===== src/rtl/ad_nios_counter_chain.sv =====
// ---------------------------------------------------------------------------
// ad_nios_counter_chain
//
// Chainable loadable counter slice. One WIDTH-bit register counts up or down.
// At the terminal count it either wraps (modulo) or holds (saturate). It also
// has a synchronous clear and load, and a combinational carry chain
// (cascin -> cascout) so that several slices can form a wider counter that
// advances on a single edge. A registered equality compare against
// cmp_value is also provided.
//
// Parameters
//   WIDTH        counter width in bits (1..32)
//   MAX_VALUE    terminal count in up mode (<= 2^WIDTH-1)
//   RESET_VALUE  value of q after reset
//   SATURATE     0 = wrap at terminal count, 1 = hold at terminal count
//
// Ports
//   clk        in   system clock, all state on the rising edge
//   reset_n    in   asynchronous active-low reset
//   ena        in   clock enable; low holds q and forces wrap to 0
//   cascin     in   count enable from the previous slice (tie 1 on first)
//   sclr       in   synchronous clear to 0 (highest priority)
//   sload      in   synchronous load of sdata
//   sdata      in   load value
//   updown     in   1 = count up, 0 = count down
//   cmp_value  in   compare reference
//   q          out  registered counter value
//   tc         out  terminal-count flag, combinational from q and updown
//   cascout    out  cascin & tc, feeds cascin of the next slice
//   wrap       out  one-cycle registered pulse after a wrap/saturate event
//   cmp_match  out  registered (q == cmp_value), lags q by one cycle
// ---------------------------------------------------------------------------
module ad_nios_counter_chain #(
    parameter int unsigned      WIDTH       = 16,
    parameter logic [WIDTH-1:0] MAX_VALUE   = {WIDTH{1'b1}},
    parameter logic [WIDTH-1:0] RESET_VALUE = '0,
    parameter bit               SATURATE    = 1'b0
) (
    input  logic             clk,
    input  logic             reset_n,
    input  logic             ena,
    input  logic             cascin,
    input  logic             sclr,
    input  logic             sload,
    input  logic [WIDTH-1:0] sdata,
    input  logic             updown,
    input  logic [WIDTH-1:0] cmp_value,
    output logic [WIDTH-1:0] q,
    output logic             tc,
    output logic             cascout,
    output logic             wrap,
    output logic             cmp_match
);

    localparam logic [WIDTH-1:0] ZERO = '0;
    localparam logic [WIDTH-1:0] ONE  = WIDTH'(1);

    if (WIDTH < 1 || WIDTH > 32) begin : g_bad_width
        $error("ad_nios_counter_chain: WIDTH must be in 1..32");
    end

    // One counting step. The MSB of the result flags a terminal event
    // (wrap or saturate). In up mode a value above MAX_VALUE, which can
    // only arrive through sload, is treated as terminal as well. The
    // increment cannot overflow, because it is only taken when
    // cur < MAX_VALUE <= 2^WIDTH-1.
    function automatic logic [WIDTH:0] count_step(
        input logic [WIDTH-1:0] cur,
        input logic             up
    );
        logic [WIDTH-1:0] nxt;
        logic             ev;
        nxt = cur;
        ev  = 1'b0;
        if (up) begin
            if (cur < MAX_VALUE) begin
                nxt = cur + ONE;
            end else begin
                ev  = 1'b1;
                nxt = SATURATE ? MAX_VALUE : ZERO;
            end
        end else begin
            if (cur != ZERO) begin
                nxt = cur - ONE;
            end else begin
                ev  = 1'b1;
                nxt = SATURATE ? ZERO : MAX_VALUE;
            end
        end
        return {ev, nxt};
    endfunction

    function automatic logic terminal(
        input logic [WIDTH-1:0] cur,
        input logic             up
    );
        return up ? (cur >= MAX_VALUE) : (cur == ZERO);
    endfunction

    logic [WIDTH-1:0] q_p1;
    logic             wrap_p1;
    logic             cmp_match_p1;

    logic [WIDTH:0]   step_p0;
    logic [WIDTH-1:0] q_nxt_p0;
    logic             wrap_nxt_p0;

    // Stage p0: next-state selection, priority sclr > sload > count
    always_comb begin
        step_p0     = count_step(q_p1, updown);
        q_nxt_p0    = q_p1;
        wrap_nxt_p0 = 1'b0;
        if (ena) begin
            if (sclr) begin
                q_nxt_p0 = ZERO;
            end else if (sload) begin
                q_nxt_p0 = sdata;
            end else if (cascin) begin
                q_nxt_p0    = step_p0[WIDTH-1:0];
                wrap_nxt_p0 = step_p0[WIDTH];
            end
        end
    end

    // Stage p1: registered counter, wrap pulse and compare.
    // The compare is clocked regardless of ena.
    always_ff @(posedge clk or negedge reset_n) begin
        if (!reset_n) begin
            q_p1         <= RESET_VALUE;
            wrap_p1      <= 1'b0;
            cmp_match_p1 <= 1'b0;
        end else begin
            q_p1         <= q_nxt_p0;
            wrap_p1      <= wrap_nxt_p0;
            cmp_match_p1 <= (q_p1 == cmp_value);
        end
    end

    assign q         = q_p1;
    assign wrap      = wrap_p1;
    assign cmp_match = cmp_match_p1;

    // tc and cascout stay combinational so that a chain of slices carries
    // through in the same cycle.
    assign tc      = terminal(q_p1, updown);
    assign cascout = cascin & tc;

endmodule

===== config.mk =====
export PLATFORM = asap7
export DESIGN_NAME = ad_nios_counter_chain
export DESIGN_NICKNAME = d
export VERILOG_FILES = /design/src/rtl/ad_nios_counter_chain.sv
export SDC_FILE = /design/constraint.sdc
export NUM_CORES = 1
export LEC_CHECK = 0
export ABC_AREA = 0
export BUFFER_PORTS_ARGS = -buffer_cell BUFx3_ASAP7_75t_R
export CAP_MARGIN = 10
export CORE_UTILIZATION = 50
export CORNER = BC
export CTS_BUF_LIST = BUFx8_ASAP7_75t_R
export DETAILED_ROUTE_END_ITERATION = 16
export HOLD_SLACK_MARGIN = 10.0
export PLACE_DENSITY = 0.8
export SETUP_SLACK_MARGIN = 50.0
export SLEW_MARGIN = 20
export SYNTH_ARGS = -nofsm -noshare
export SYNTH_HDL_FRONTEND = slang
export SYNTH_SLANG_ARGS = --single-unit

===== constraint.sdc =====
# times in ps, capacitances in fF
create_clock -name clk -period 200 [get_ports clk]
set_clock_uncertainty 20 [all_clocks]
set_input_delay 10 -clock clk [delete_from_list [all_inputs] [get_ports clk]]
set_output_delay 10 -clock clk [all_outputs]
set_load 3 [all_outputs]

==> reports/qor.yml, run 1 <==
status:
  tool.error: "[ERROR DPL-0033] detailed placement checks failed during check placement."
  stop_stage: "global routing"
  status: "stopped before the end"
synth:
  synthDominantCellAreaShare_pct: 25.4
  synth_warnings: 1
  yosys.area.top_type: "DFFASRHQNx1"
  synth.top_cells.by_area: "DFFASRHQNx1 25%, XOR2x2 9.6%, AO32x1 4.8%"
  synthDistinctLibCells: 36
  syn_area_um2: 26.8
  async_flop_share_pct: 100
  syn_inst: 210
  synth-seq-cells: 18
  synth-seq-area-share_pct: 25.4
  postSynthAreaPerCell_um2: 0.128
  ys.flop_type: "DFFASRHQNx1"
placement:
  portBuffers: 58
  gp_congestion: 0.532
  placed_cell_area_um2: 37.5
  dpl.hpwl_um: 619
sta:
  worst_endpoint: "cascout"
  endpoint_type: "primary output"
die:
  top_level_ports: 59
  die_x_um: 9.32
  start_util_pct: 52.4
  row_count: 26
  die_h_um: 9.32
clock_tree:
  cts_root_buf: "BUFx8"
  cts_max_level: 1
  cts_sinks: 18
  clockBufferDepth: 2
  cts_buffers: 3
global_route:
  grt_start_max_net_pins: 19
==> stage by stage <==
step	instances	TNS, ps	worst slack [ps]
global placement	374	-85.8	-12.4
CTS	495	-272	-37.9
floorplan	227	-69.5	-15.2
detailed placement	374	-114	-13.3
==> what timing repair did <==
action                                  CTS
gates resized for setup                  68
setup buffers                            23
endpoints found under the hold margin    36
hold buffers                             95
endpoints found under the setup margin   35
pin swaps                                28
==> cell families after synthesis <==
kind of cell | synth area share [%]
xor+xnor | 12.0
flops | 25.4
buf+inv | 9.02
compound gates | 24.2
simple gates | 29.1
other cells | 0.163
==> cell usage after synthesis, types with 6 or more instances <==
cell,instances
AND4x1,10
AND2x2,11
INVx1,23
BUFx2,9
DFFASRHQNx1,18
AO32x1,11
NAND2x1,13
OR3x1,7
AO22x1,6
AND3x1,7
OR5x1,10
XOR2x2,16
AO21x1,12
OAI21x1,6
==> run 2, diff against run 1 <==
--- a/config.mk
+++ b/config.mk
@@ -8,13 +8,10 @@
 export ABC_AREA = 0
 export BUFFER_PORTS_ARGS = -buffer_cell BUFx3_ASAP7_75t_R
 export CAP_MARGIN = 10
-export CORE_UTILIZATION = 50
+export CORE_UTILIZATION = 40
 export CORNER = BC
-export CTS_BUF_LIST = BUFx8_ASAP7_75t_R
 export DETAILED_ROUTE_END_ITERATION = 16
-export HOLD_SLACK_MARGIN = 10.0
-export PLACE_DENSITY = 0.8
-export SETUP_SLACK_MARGIN = 50.0
+export PLACE_DENSITY_LB_ADDON = 0.15
 export SLEW_MARGIN = 20
 export SYNTH_ARGS = -nofsm -noshare
 export SYNTH_HDL_FRONTEND = slang
==> constraint.sdc (replaced) <==
# times in ps, capacitances in fF
create_clock -name clk -period 260 [get_ports clk]
set_clock_uncertainty 20 [all_clocks]
set_input_delay 13 -clock clk [delete_from_list [all_inputs] [get_ports clk]]
set_output_delay 13 -clock clk [all_outputs]
set_load 3 [all_outputs]
==> run 2 against run 1 <==
The flow now finishes without violations. Synthesized cell count unchanged. Synthesized area unchanged.
==> reports/qor.yml, run 2 <==
sta:
  slew_violations: 0
  rsz0062_at_grt: "false"
  tightest_slew_ps: 68.9
  setup_tns_ps: 0
  max-slew-margin-rel_pct: 78.5
  hold_slack_ps: 0.310
  finalCritPeriodShare_pct: 97.9
  fin_crit_ps: 255
  hold_violations: 0
  setup-violations-final: 0
  fmax_ghz: 3.93
synth:
  syn_inst: 210
  syn_area_um2: 26.8
  synthTopCellsByCount: "23 x INVx1, 18 x DFFASRHQNx1, 16 x XOR2x2"
  async_flop_share_pct: 100
  postSynthAreaPerCell_um2: 0.128
  synthDominantCellAreaShare_pct: 25.4
  synth.top_cells.by_area: "DFFASRHQNx1 25%, XOR2x2 9.6%, AO32x1 4.8%"
  yosysMostFrequentCell: "INVx1"
  synth_warnings: 1
  synth-seq-area-share_pct: 25.4
  synthDistinctLibCells: 36
  yosys.area.top_type: "DFFASRHQNx1"
  ys.flop_type: "DFFASRHQNx1"
  synth-seq-cells: 18
worst_setup_path:
  cp.arrival_ps: 222
  critPathMaxFanout: 4
  rr_endpoint: "q[11]"
  rrSetupSlack_ps: 13
  critPathCapture: "cascout"
  cp.required_ps: 227
  rr_startpoint: "q[1]"
  critPathLaunchType: "flip-flop"
  rr_worst_depth: 8
  startpoint: "q[5]"
  endpoint_kind: "output port"
  path_class: "flip-flop to output port"
cells_and_area:
  n_antenna_cell: 0
  largest_reg_flops: 16
  nFillCells: 429
  postLayoutCoreUtil_pct: 59.6
  finalNonFillerCells: 412
  nets: 393
  final_cell_mix: "82 x BUFx3, 58 x BUFx2, 23 x INVx1"
  drive_gt1_share_pct: 53.7
  synthToLayoutAreaGrowth_pct: 46.8
  final_common_cell: "BUFx3"
power:
  finalPower_mw: 0.397
  vdd_drop_max_v: 0.00284
  power.density_nw_per_um2: 10100
  p_leak_nw: 23.7
drt:
  wl_um: 814
  drt_iter0_drc: 56
  firstDrtPassIters: 3
  drc: 0
  vias_per_cell: 6.71
  vias: 2766
  drt-wirelength-per-cell_um: 1.98
  ant_nets: 0
global_route:
  grt_pass1_vias: 2626
  grt_pass1_wl_um: 1250
  grt_start_max_net_pins: 19
  grt_overflow: 0
  grtUsageTotal_pct: 9.87
clock_tree:
  cts_buffers: 3
  cts_sinks: 18
  cts_max_level: 1
  cts_root_buf: "BUFx2"
  clk_pin_slew_worst_paths_ps: 25
  clockBufferDepth: 2
  clock_latency_ps: 34
  cts_tree: "done"
min_path:
  hold_class: "input port to flip-flop"
  min_from: "sload"
placement:
  gp_congestion: 0.546
  dpl.hpwl_um: 578
  placed_cells: 339
  portBuffers: 58
die:
  row_count: 30
  die_x_um: 10.2
  die_h_um: 10.2
  die_area_um2: 104
  top_level_ports: 59
  start_util_pct: 40.6
  core_area_um2: 66.0
job:
  cap_violations: 0
status:
  status: "completed"
run 2: cell counts after synthesis:
Identical to the previous run, type by type.
run 2: repair_timing:
item | in CTS | in global routing
pin swaps | 0 | 3
setup endpoints to repair | 1 | 1
setup buffers | 9 | 6
hold buffers | 55 | 0
hold endpoints to repair | 36 | 0
resized for setup | 0 | 1
run 2: stage by stage:
step                area (um2)  worst slack [ps]
CTS                       38.8              4.27
detailed placement        33.8              32.3
global placement          33.8              34.1
global route              39.4             0.664
finish                    39.4              5.45
floorplan                 27.6              39.9
run 2: worst min-delay path by stage:
stage	to	slack, ps	cells past startpoint
2_1_floorplan	cmp_match	-24	0
3_5_place_dp	wrap	-3	1
6_report	q[10]	0.3	3
5_1_grt	q[10]	0.9	3
3_3_place_gp	wrap	-4	1
4_1_cts	q[10]	0.3	3
run 2: per-layer routing:
| layer | wire, um | track usage [%] | vias up |
|---|---|---|---|
| M4 | 89 | 2.70 | 44 |
| M1 | - | - | 1041 |
| M7 | 0 | 0 | - |
| M6 | 0 | 0 | 0 |
| M3 | 408 | 21.5 | 202 |
| M2 | 275 | 20.4 | 1479 |
| M5 | 42 | 3.02 | 0 |
run 2: where the power goes:
part	switching [mW]	total (mW)	internal [mW]
Combinational	0.109	0.244	0.135
Clock	0.0352	0.0510	0.0158
Sequential	0.0172	0.102	0.0844
Total	0.162	0.397	0.235
run 2: cells by family after synthesis:
| family | synth area share (%) |
|---|---|
| AOI/OAI and AO/OA | 24.2 |
| and+or+nand+nor | 29.1 |
| buffers and inverters | 9.02 |
| DFF | 25.4 |
| other | 0.163 |
| xor gates and xnor gates | 12.0 |
run 2: final cells by class:
| type | count | area [um2] | share of cell area [%] |
|---|---|---|---|
| multi-input combinational | 152 | 17.6 | 44.6 |
| timing repair buffer | 137 | 11.2 | 28.4 |
| sequential | 18 | 6.82 | 17.3 |
| tap | 60 | 1.75 | 4.44 |
| inverter | 24 | 1.06 | 2.70 |
| tie | 18 | 0.787 | 2.00 |
| clock buffer | 3 | 0.219 | 0.555 |
run 2: worst max-delay path: stages, from the launching register on:
cell and delay, ps:
DFFASRHQNx1 54, AND4x2 35, AND4x1 31, AND3x1 20, OR2x2 17, AND2x2 15, BUFx3 14
Note: power is estimated with default switching activity, not from simulation.
==> run 3, diff against run 2 <==
--- a/config.mk
+++ b/config.mk
@@ -12,6 +12,7 @@
 export CORNER = BC
 export DETAILED_ROUTE_END_ITERATION = 16
 export PLACE_DENSITY_LB_ADDON = 0.15
+export REMOVE_ABC_BUFFERS = 1
 export SLEW_MARGIN = 20
 export SYNTH_ARGS = -nofsm -noshare
 export SYNTH_HDL_FRONTEND = slang
==> run 3 against run 2 <==
Hold slack improved by 2.3 ps. Utilization rose by 0.066 points. Sequential power hardly changed. Via count grew 0.18%. Critical endpoint unchanged.
==> reports/qor.yml, run 3 (synthesized netlist as in run 2, its figures left out) <==
status:
  status: "completed"
sta:
  hold_violations: 0
  setup-violations-final: 0
  fin_crit_ps: 254
  fmax_ghz: 3.94
  slew_violations: 0
  setup_tns_ps: 0
  finalCritPeriodShare_pct: 97.6
  max-slew-margin-rel_pct: 78.9
  rsz0062_at_grt: "false"
  tightest_slew_ps: 67.6
cells_and_area:
  synthToLayoutAreaGrowth_pct: 47.0
  n_antenna_cell: 0
  nFillCells: 409
  multi_input_area_um2: 17.6
  finalNonFillerCells: 412
  largest_reg_flops: 16
  drive_gt1_share_pct: 53.7
  final_common_cell: "BUFx3"
  nets: 392
  seqCellArea_um2: 6.82
  final_cell_mix: "78 x BUFx3, 61 x BUFx2, 23 x INVx1"
die:
  top_level_ports: 59
  core_area_um2: 66.0
  row_count: 30
  die_h_um: 10.2
  die_area_um2: 104
  die_x_um: 10.2
  start_util_pct: 40.6
drt:
  drt_iter0_drc: 48
  drc: 0
  ant_nets: 0
  firstDrtPassIters: 3
  wl_m2_um: 284
  vias: 2771
  wl_m4_um: 91
  wl_um: 782
  drt-wirelength-per-cell_um: 1.90
  vias_per_cell: 6.73
  wl_m3_um: 372
clock_tree:
  clock_latency_ps: 35
  cts_tree: "done"
  cts_max_level: 1
  cts_root_buf: "BUFx2"
  clk_pin_slew_worst_paths_ps: 24
  cts_buffers: 3
  cts_sinks: 18
  clockBufferDepth: 2
worst_setup_path:
  max_stage_delay_ps: 61
  critPathMaxFanout: 6
  path_class: "flip-flop to output port"
  cp.arrival_ps: 221
  critPathLaunchType: "flip-flop"
  cpMaxStageDelayCell: "DFFASRHQNx1"
  cp.required_ps: 227
  endpoint_kind: "output port"
  path_common_cell: "AND4x1"
  crit_chain: "AND4x1 -> AND4x1 -> AND3x1 -> OR2x2 -> AND2x2 -> BUFx3"
global_route:
  grtUsageTotal_pct: 9.35
  grt_pass1_vias: 2606
  grt_overflow: 0
  grt_start_max_net_pins: 22
  grt_pass1_wl_um: 1210
placement:
  placed_cells: 339
  portBuffers: 58
  gp_congestion: 0.563
  dpl.hpwl_um: 572
min_path:
  hold_class: "input port to flip-flop"
job:
  cap_violations: 0
power:
  p_leak_nw: 23.5
  vdd_drop_max_v: 0.00253
  power.density_nw_per_um2: 10500
[run 3: repair_timing]
item	CTS	global route
gates resized for setup	0	1
pin swaps	0	3
endpoints found under the hold margin	36	0
setup buffers	5	6
hold buffers	58	0
endpoints found under the setup margin	1	1
[run 3: per-layer routing]
metal,global-route usage (%),vias to the layer above,share of wire (%)
M1,-,1041,-
M2,21.3,1456,36
M3,18.9,233,48
M4,2.14,41,12
M5,3.02,0,4.3
M6,0,0,0
M7,0,-,0
[run 3: path summary, 6_finish.rpt]
kind,slack (ps),cells past startpoint,endpoint,from
min in group asynchronous,8,5,q[13],reset_n
max in group asynchronous,199,5,q[4],reset_n
worst min-delay path,3,4,q[14],sdata[14]
worst max-delay path,6,6,cascout,q[11]
worst min register to register,46,2,q[3],q[3]
worst max register to register,15,7,q[9],q[2]
[run 3: layout make-up]
class | instances | share of cell area [%]
clock buffer | 4 | 0.999
inverter | 24 | 2.70
multi-input combinational | 152 | 44.5
sequential | 18 | 17.3
tap | 60 | 4.44
tie | 18 | 2.00
timing repair buffer | 136 | 28.0
[run 3: stage by stage]
stage,total power [mW],hold slack (ps),setup slack [ps],util [%],area [um2]
6_report,0.414,2.57,6.18,59.7,39.4
3_5_place_dp,0.310,-3.98,33.9,51.2,33.8
4_1_cts,0.406,2.54,0.340,58.9,38.9
2_1_floorplan,0.243,-23.9,33.2,-,26.2
3_3_place_gp,0.310,-3.86,34.6,51.2,33.8
5_1_grt,0.426,2.74,2.91,59.7,39.4
[run 3: worst max-delay path: cells and delay by family (launching register included)]
kind                   cells  cell delay [ps]
AND/OR/NAND/NOR            5              109
flip-flops                 1               61
buffers and inverters      1               14
[run 3: report_power, final]
| group | internal [mW] | switching [mW] |
|---|---|---|
| registers | 0.0844 | 0.0183 |
| logic | 0.134 | 0.108 |
| clock network | 0.0330 | 0.0365 |
==> run 4, diff against run 3 <==
--- a/config.mk
+++ b/config.mk
@@ -10,6 +10,7 @@
 export CAP_MARGIN = 10
 export CORE_UTILIZATION = 40
 export CORNER = BC
+export CTS_BUF_LIST = BUFx8_ASAP7_75t_R
 export DETAILED_ROUTE_END_ITERATION = 16
 export PLACE_DENSITY_LB_ADDON = 0.15
 export REMOVE_ABC_BUFFERS = 1
==> run 4 against run 3 <==
The run now ends with negative hold slack unresolved. Register-to-register slack improved by 7 ps. Total power rose by 7.4%. Setup slack worse by 1.3 ps. Wire length down 0.90%. Via count is 1.5% lower. Largest power group unchanged. Critical endpoint unchanged. Clock-buffer cell count is the same. Die area is the same. Critical path depth is the same. Utilization fell by 0.93 points. Cell count down 2.9%.
==> reports/qor.yml, run 4 (synthesized netlist as in run 2, its figures left out) <==
status:
  status: "finished, violations left"
  violations: "negative hold slack"
worst_setup_path:
  cp.required_ps: 227
  endpoint_kind: "output port"
  rr_worst_depth: 7
  critPathMaxFanout: 7
  rr_endpoint: "q[7]"
  critPathLaunchType: "flip-flop"
  rr_startpoint: "q[2]"
  path_class: "flip-flop to output port"
  rrSetupSlack_ps: 22
  cp.arrival_ps: 222
die:
  die_area_um2: 104
  start_util_pct: 40.6
  row_count: 30
  die_x_um: 10.2
  core_area_um2: 66.0
  die_h_um: 10.2
  top_level_ports: 59
cells_and_area:
  postLayoutCoreUtil_pct: 58.8
  nets: 380
  final_common_cell: "BUFx3"
  largest_reg_flops: 16
  drive_gt1_share_pct: 51.8
  nFillCells: 408
  n_antenna_cell: 0
  synthToLayoutAreaGrowth_pct: 44.7
  final_cell_mix: "76 x BUFx3, 48 x BUFx2, 23 x INVx1"
clock_tree:
  cts_tree: "done"
  clk_pin_slew_worst_paths_ps: 12
  clockBufferDepth: 2
  clock_latency_ps: 34
  cts_max_level: 1
  cts_root_buf: "BUFx8"
  post_cts_resized: 0
  cts_sinks: 18
  cts_buffers: 3
drt:
  drt_iter0_drc: 54
  wl_um: 775
  vias: 2729
  drc: 0
  ant_nets: 0
  vias_per_cell: 6.82
  firstDrtPassIters: 3
  drt-wirelength-per-cell_um: 1.94
sta:
  rsz0062_at_grt: "false"
  slew_violations: 0
  setup-violations-final: 0
  tightest_slew_ps: 66.6
  hold_slack_ps: -1.17
  setup_tns_ps: 0
  hold_violations: 2
  finalCritPeriodShare_pct: 98.1
  max-slew-margin-rel_pct: 79.2
  fmax_ghz: 3.92
  fin_crit_ps: 255
power:
  vdd_drop_max_v: 0.00307
  finalPower_mw: 0.445
  power.density_nw_per_um2: 11500
  p_leak_nw: 23.2
global_route:
  grt_overflow: 0
  grt_start_max_net_pins: 22
  grtUsageTotal_pct: 9.27
  grt_pass1_wl_um: 1190
  grt_pass1_vias: 2508
min_path:
  hold_class: "input port to async pin"
placement:
  portBuffers: 58
  dpl.hpwl_um: 572
  gp_congestion: 0.563
job:
  cap_violations: 0
-- run 4: timing repair --
item	in CTS	in global routing
pin swaps	0	1
hold endpoints to repair	36	0
hold buffers	48	0
setup buffers	1	8
setup endpoints to repair	1	1
-- run 4: power by group --
| group | internal [mW] | leakage [nW] | switching [mW] |
|---|---|---|---|
| clock | 0.0695 | 0.609 | 0.0381 |
| sequential | 0.0851 | 1.91 | 0.0198 |
| combinational | 0.128 | 20.7 | 0.104 |
| total | 0.283 | 23.2 | 0.162 |
-- run 4: layout make-up --
class / count / area (um2) / area share (%)
clock buffer: 4 / 0.700 / 1.80
inverter: 24 / 1.06 / 2.74
multi-input combinational: 152 / 17.5 / 45.2
sequential: 18 / 6.82 / 17.6
tap: 60 / 1.75 / 4.51
tie: 18 / 0.787 / 2.03
timing repair buffer: 124 / 10.1 / 26.1
-- run 4: through the flow --
stage                     instance area [um2]  std cells  setup WS, ps
after floorplan                          26.2        212          33.2
after global placement                   33.8        339          34.6
after detailed placement                 33.8        339          33.9
after CTS                                38.1        392          2.44
after global routing                     38.8        400         0.340
final                                    38.8        400          4.92
-- run 4: critical path, cell delays in order, from the launching register on --
cell         delay [ps]
DFFASRHQNx1          61
AND4x1               32
AND4x1               28
AND3x1               18
OR2x2                18
AND2x2               15
BUFx3                14
-- run 4: layer usage --
layer	vias up	track usage [%]	routed length (um)
M7	-	0	0
M6	0	0	0
M5	0	2.81	31
M4	38	2.38	99
M3	218	18.7	364
M2	1457	21.1	280
M1	1016	-	-
-- run 4: worst max-delay path by stage --
stage / start / to
global placement: q[0] / q[9]
floorplan: q[1] / q[9]
detailed placement: q[0] / q[9]
finish: q[9] / cascout
global route: q[6] / cascout
CTS: q[1] / cascout
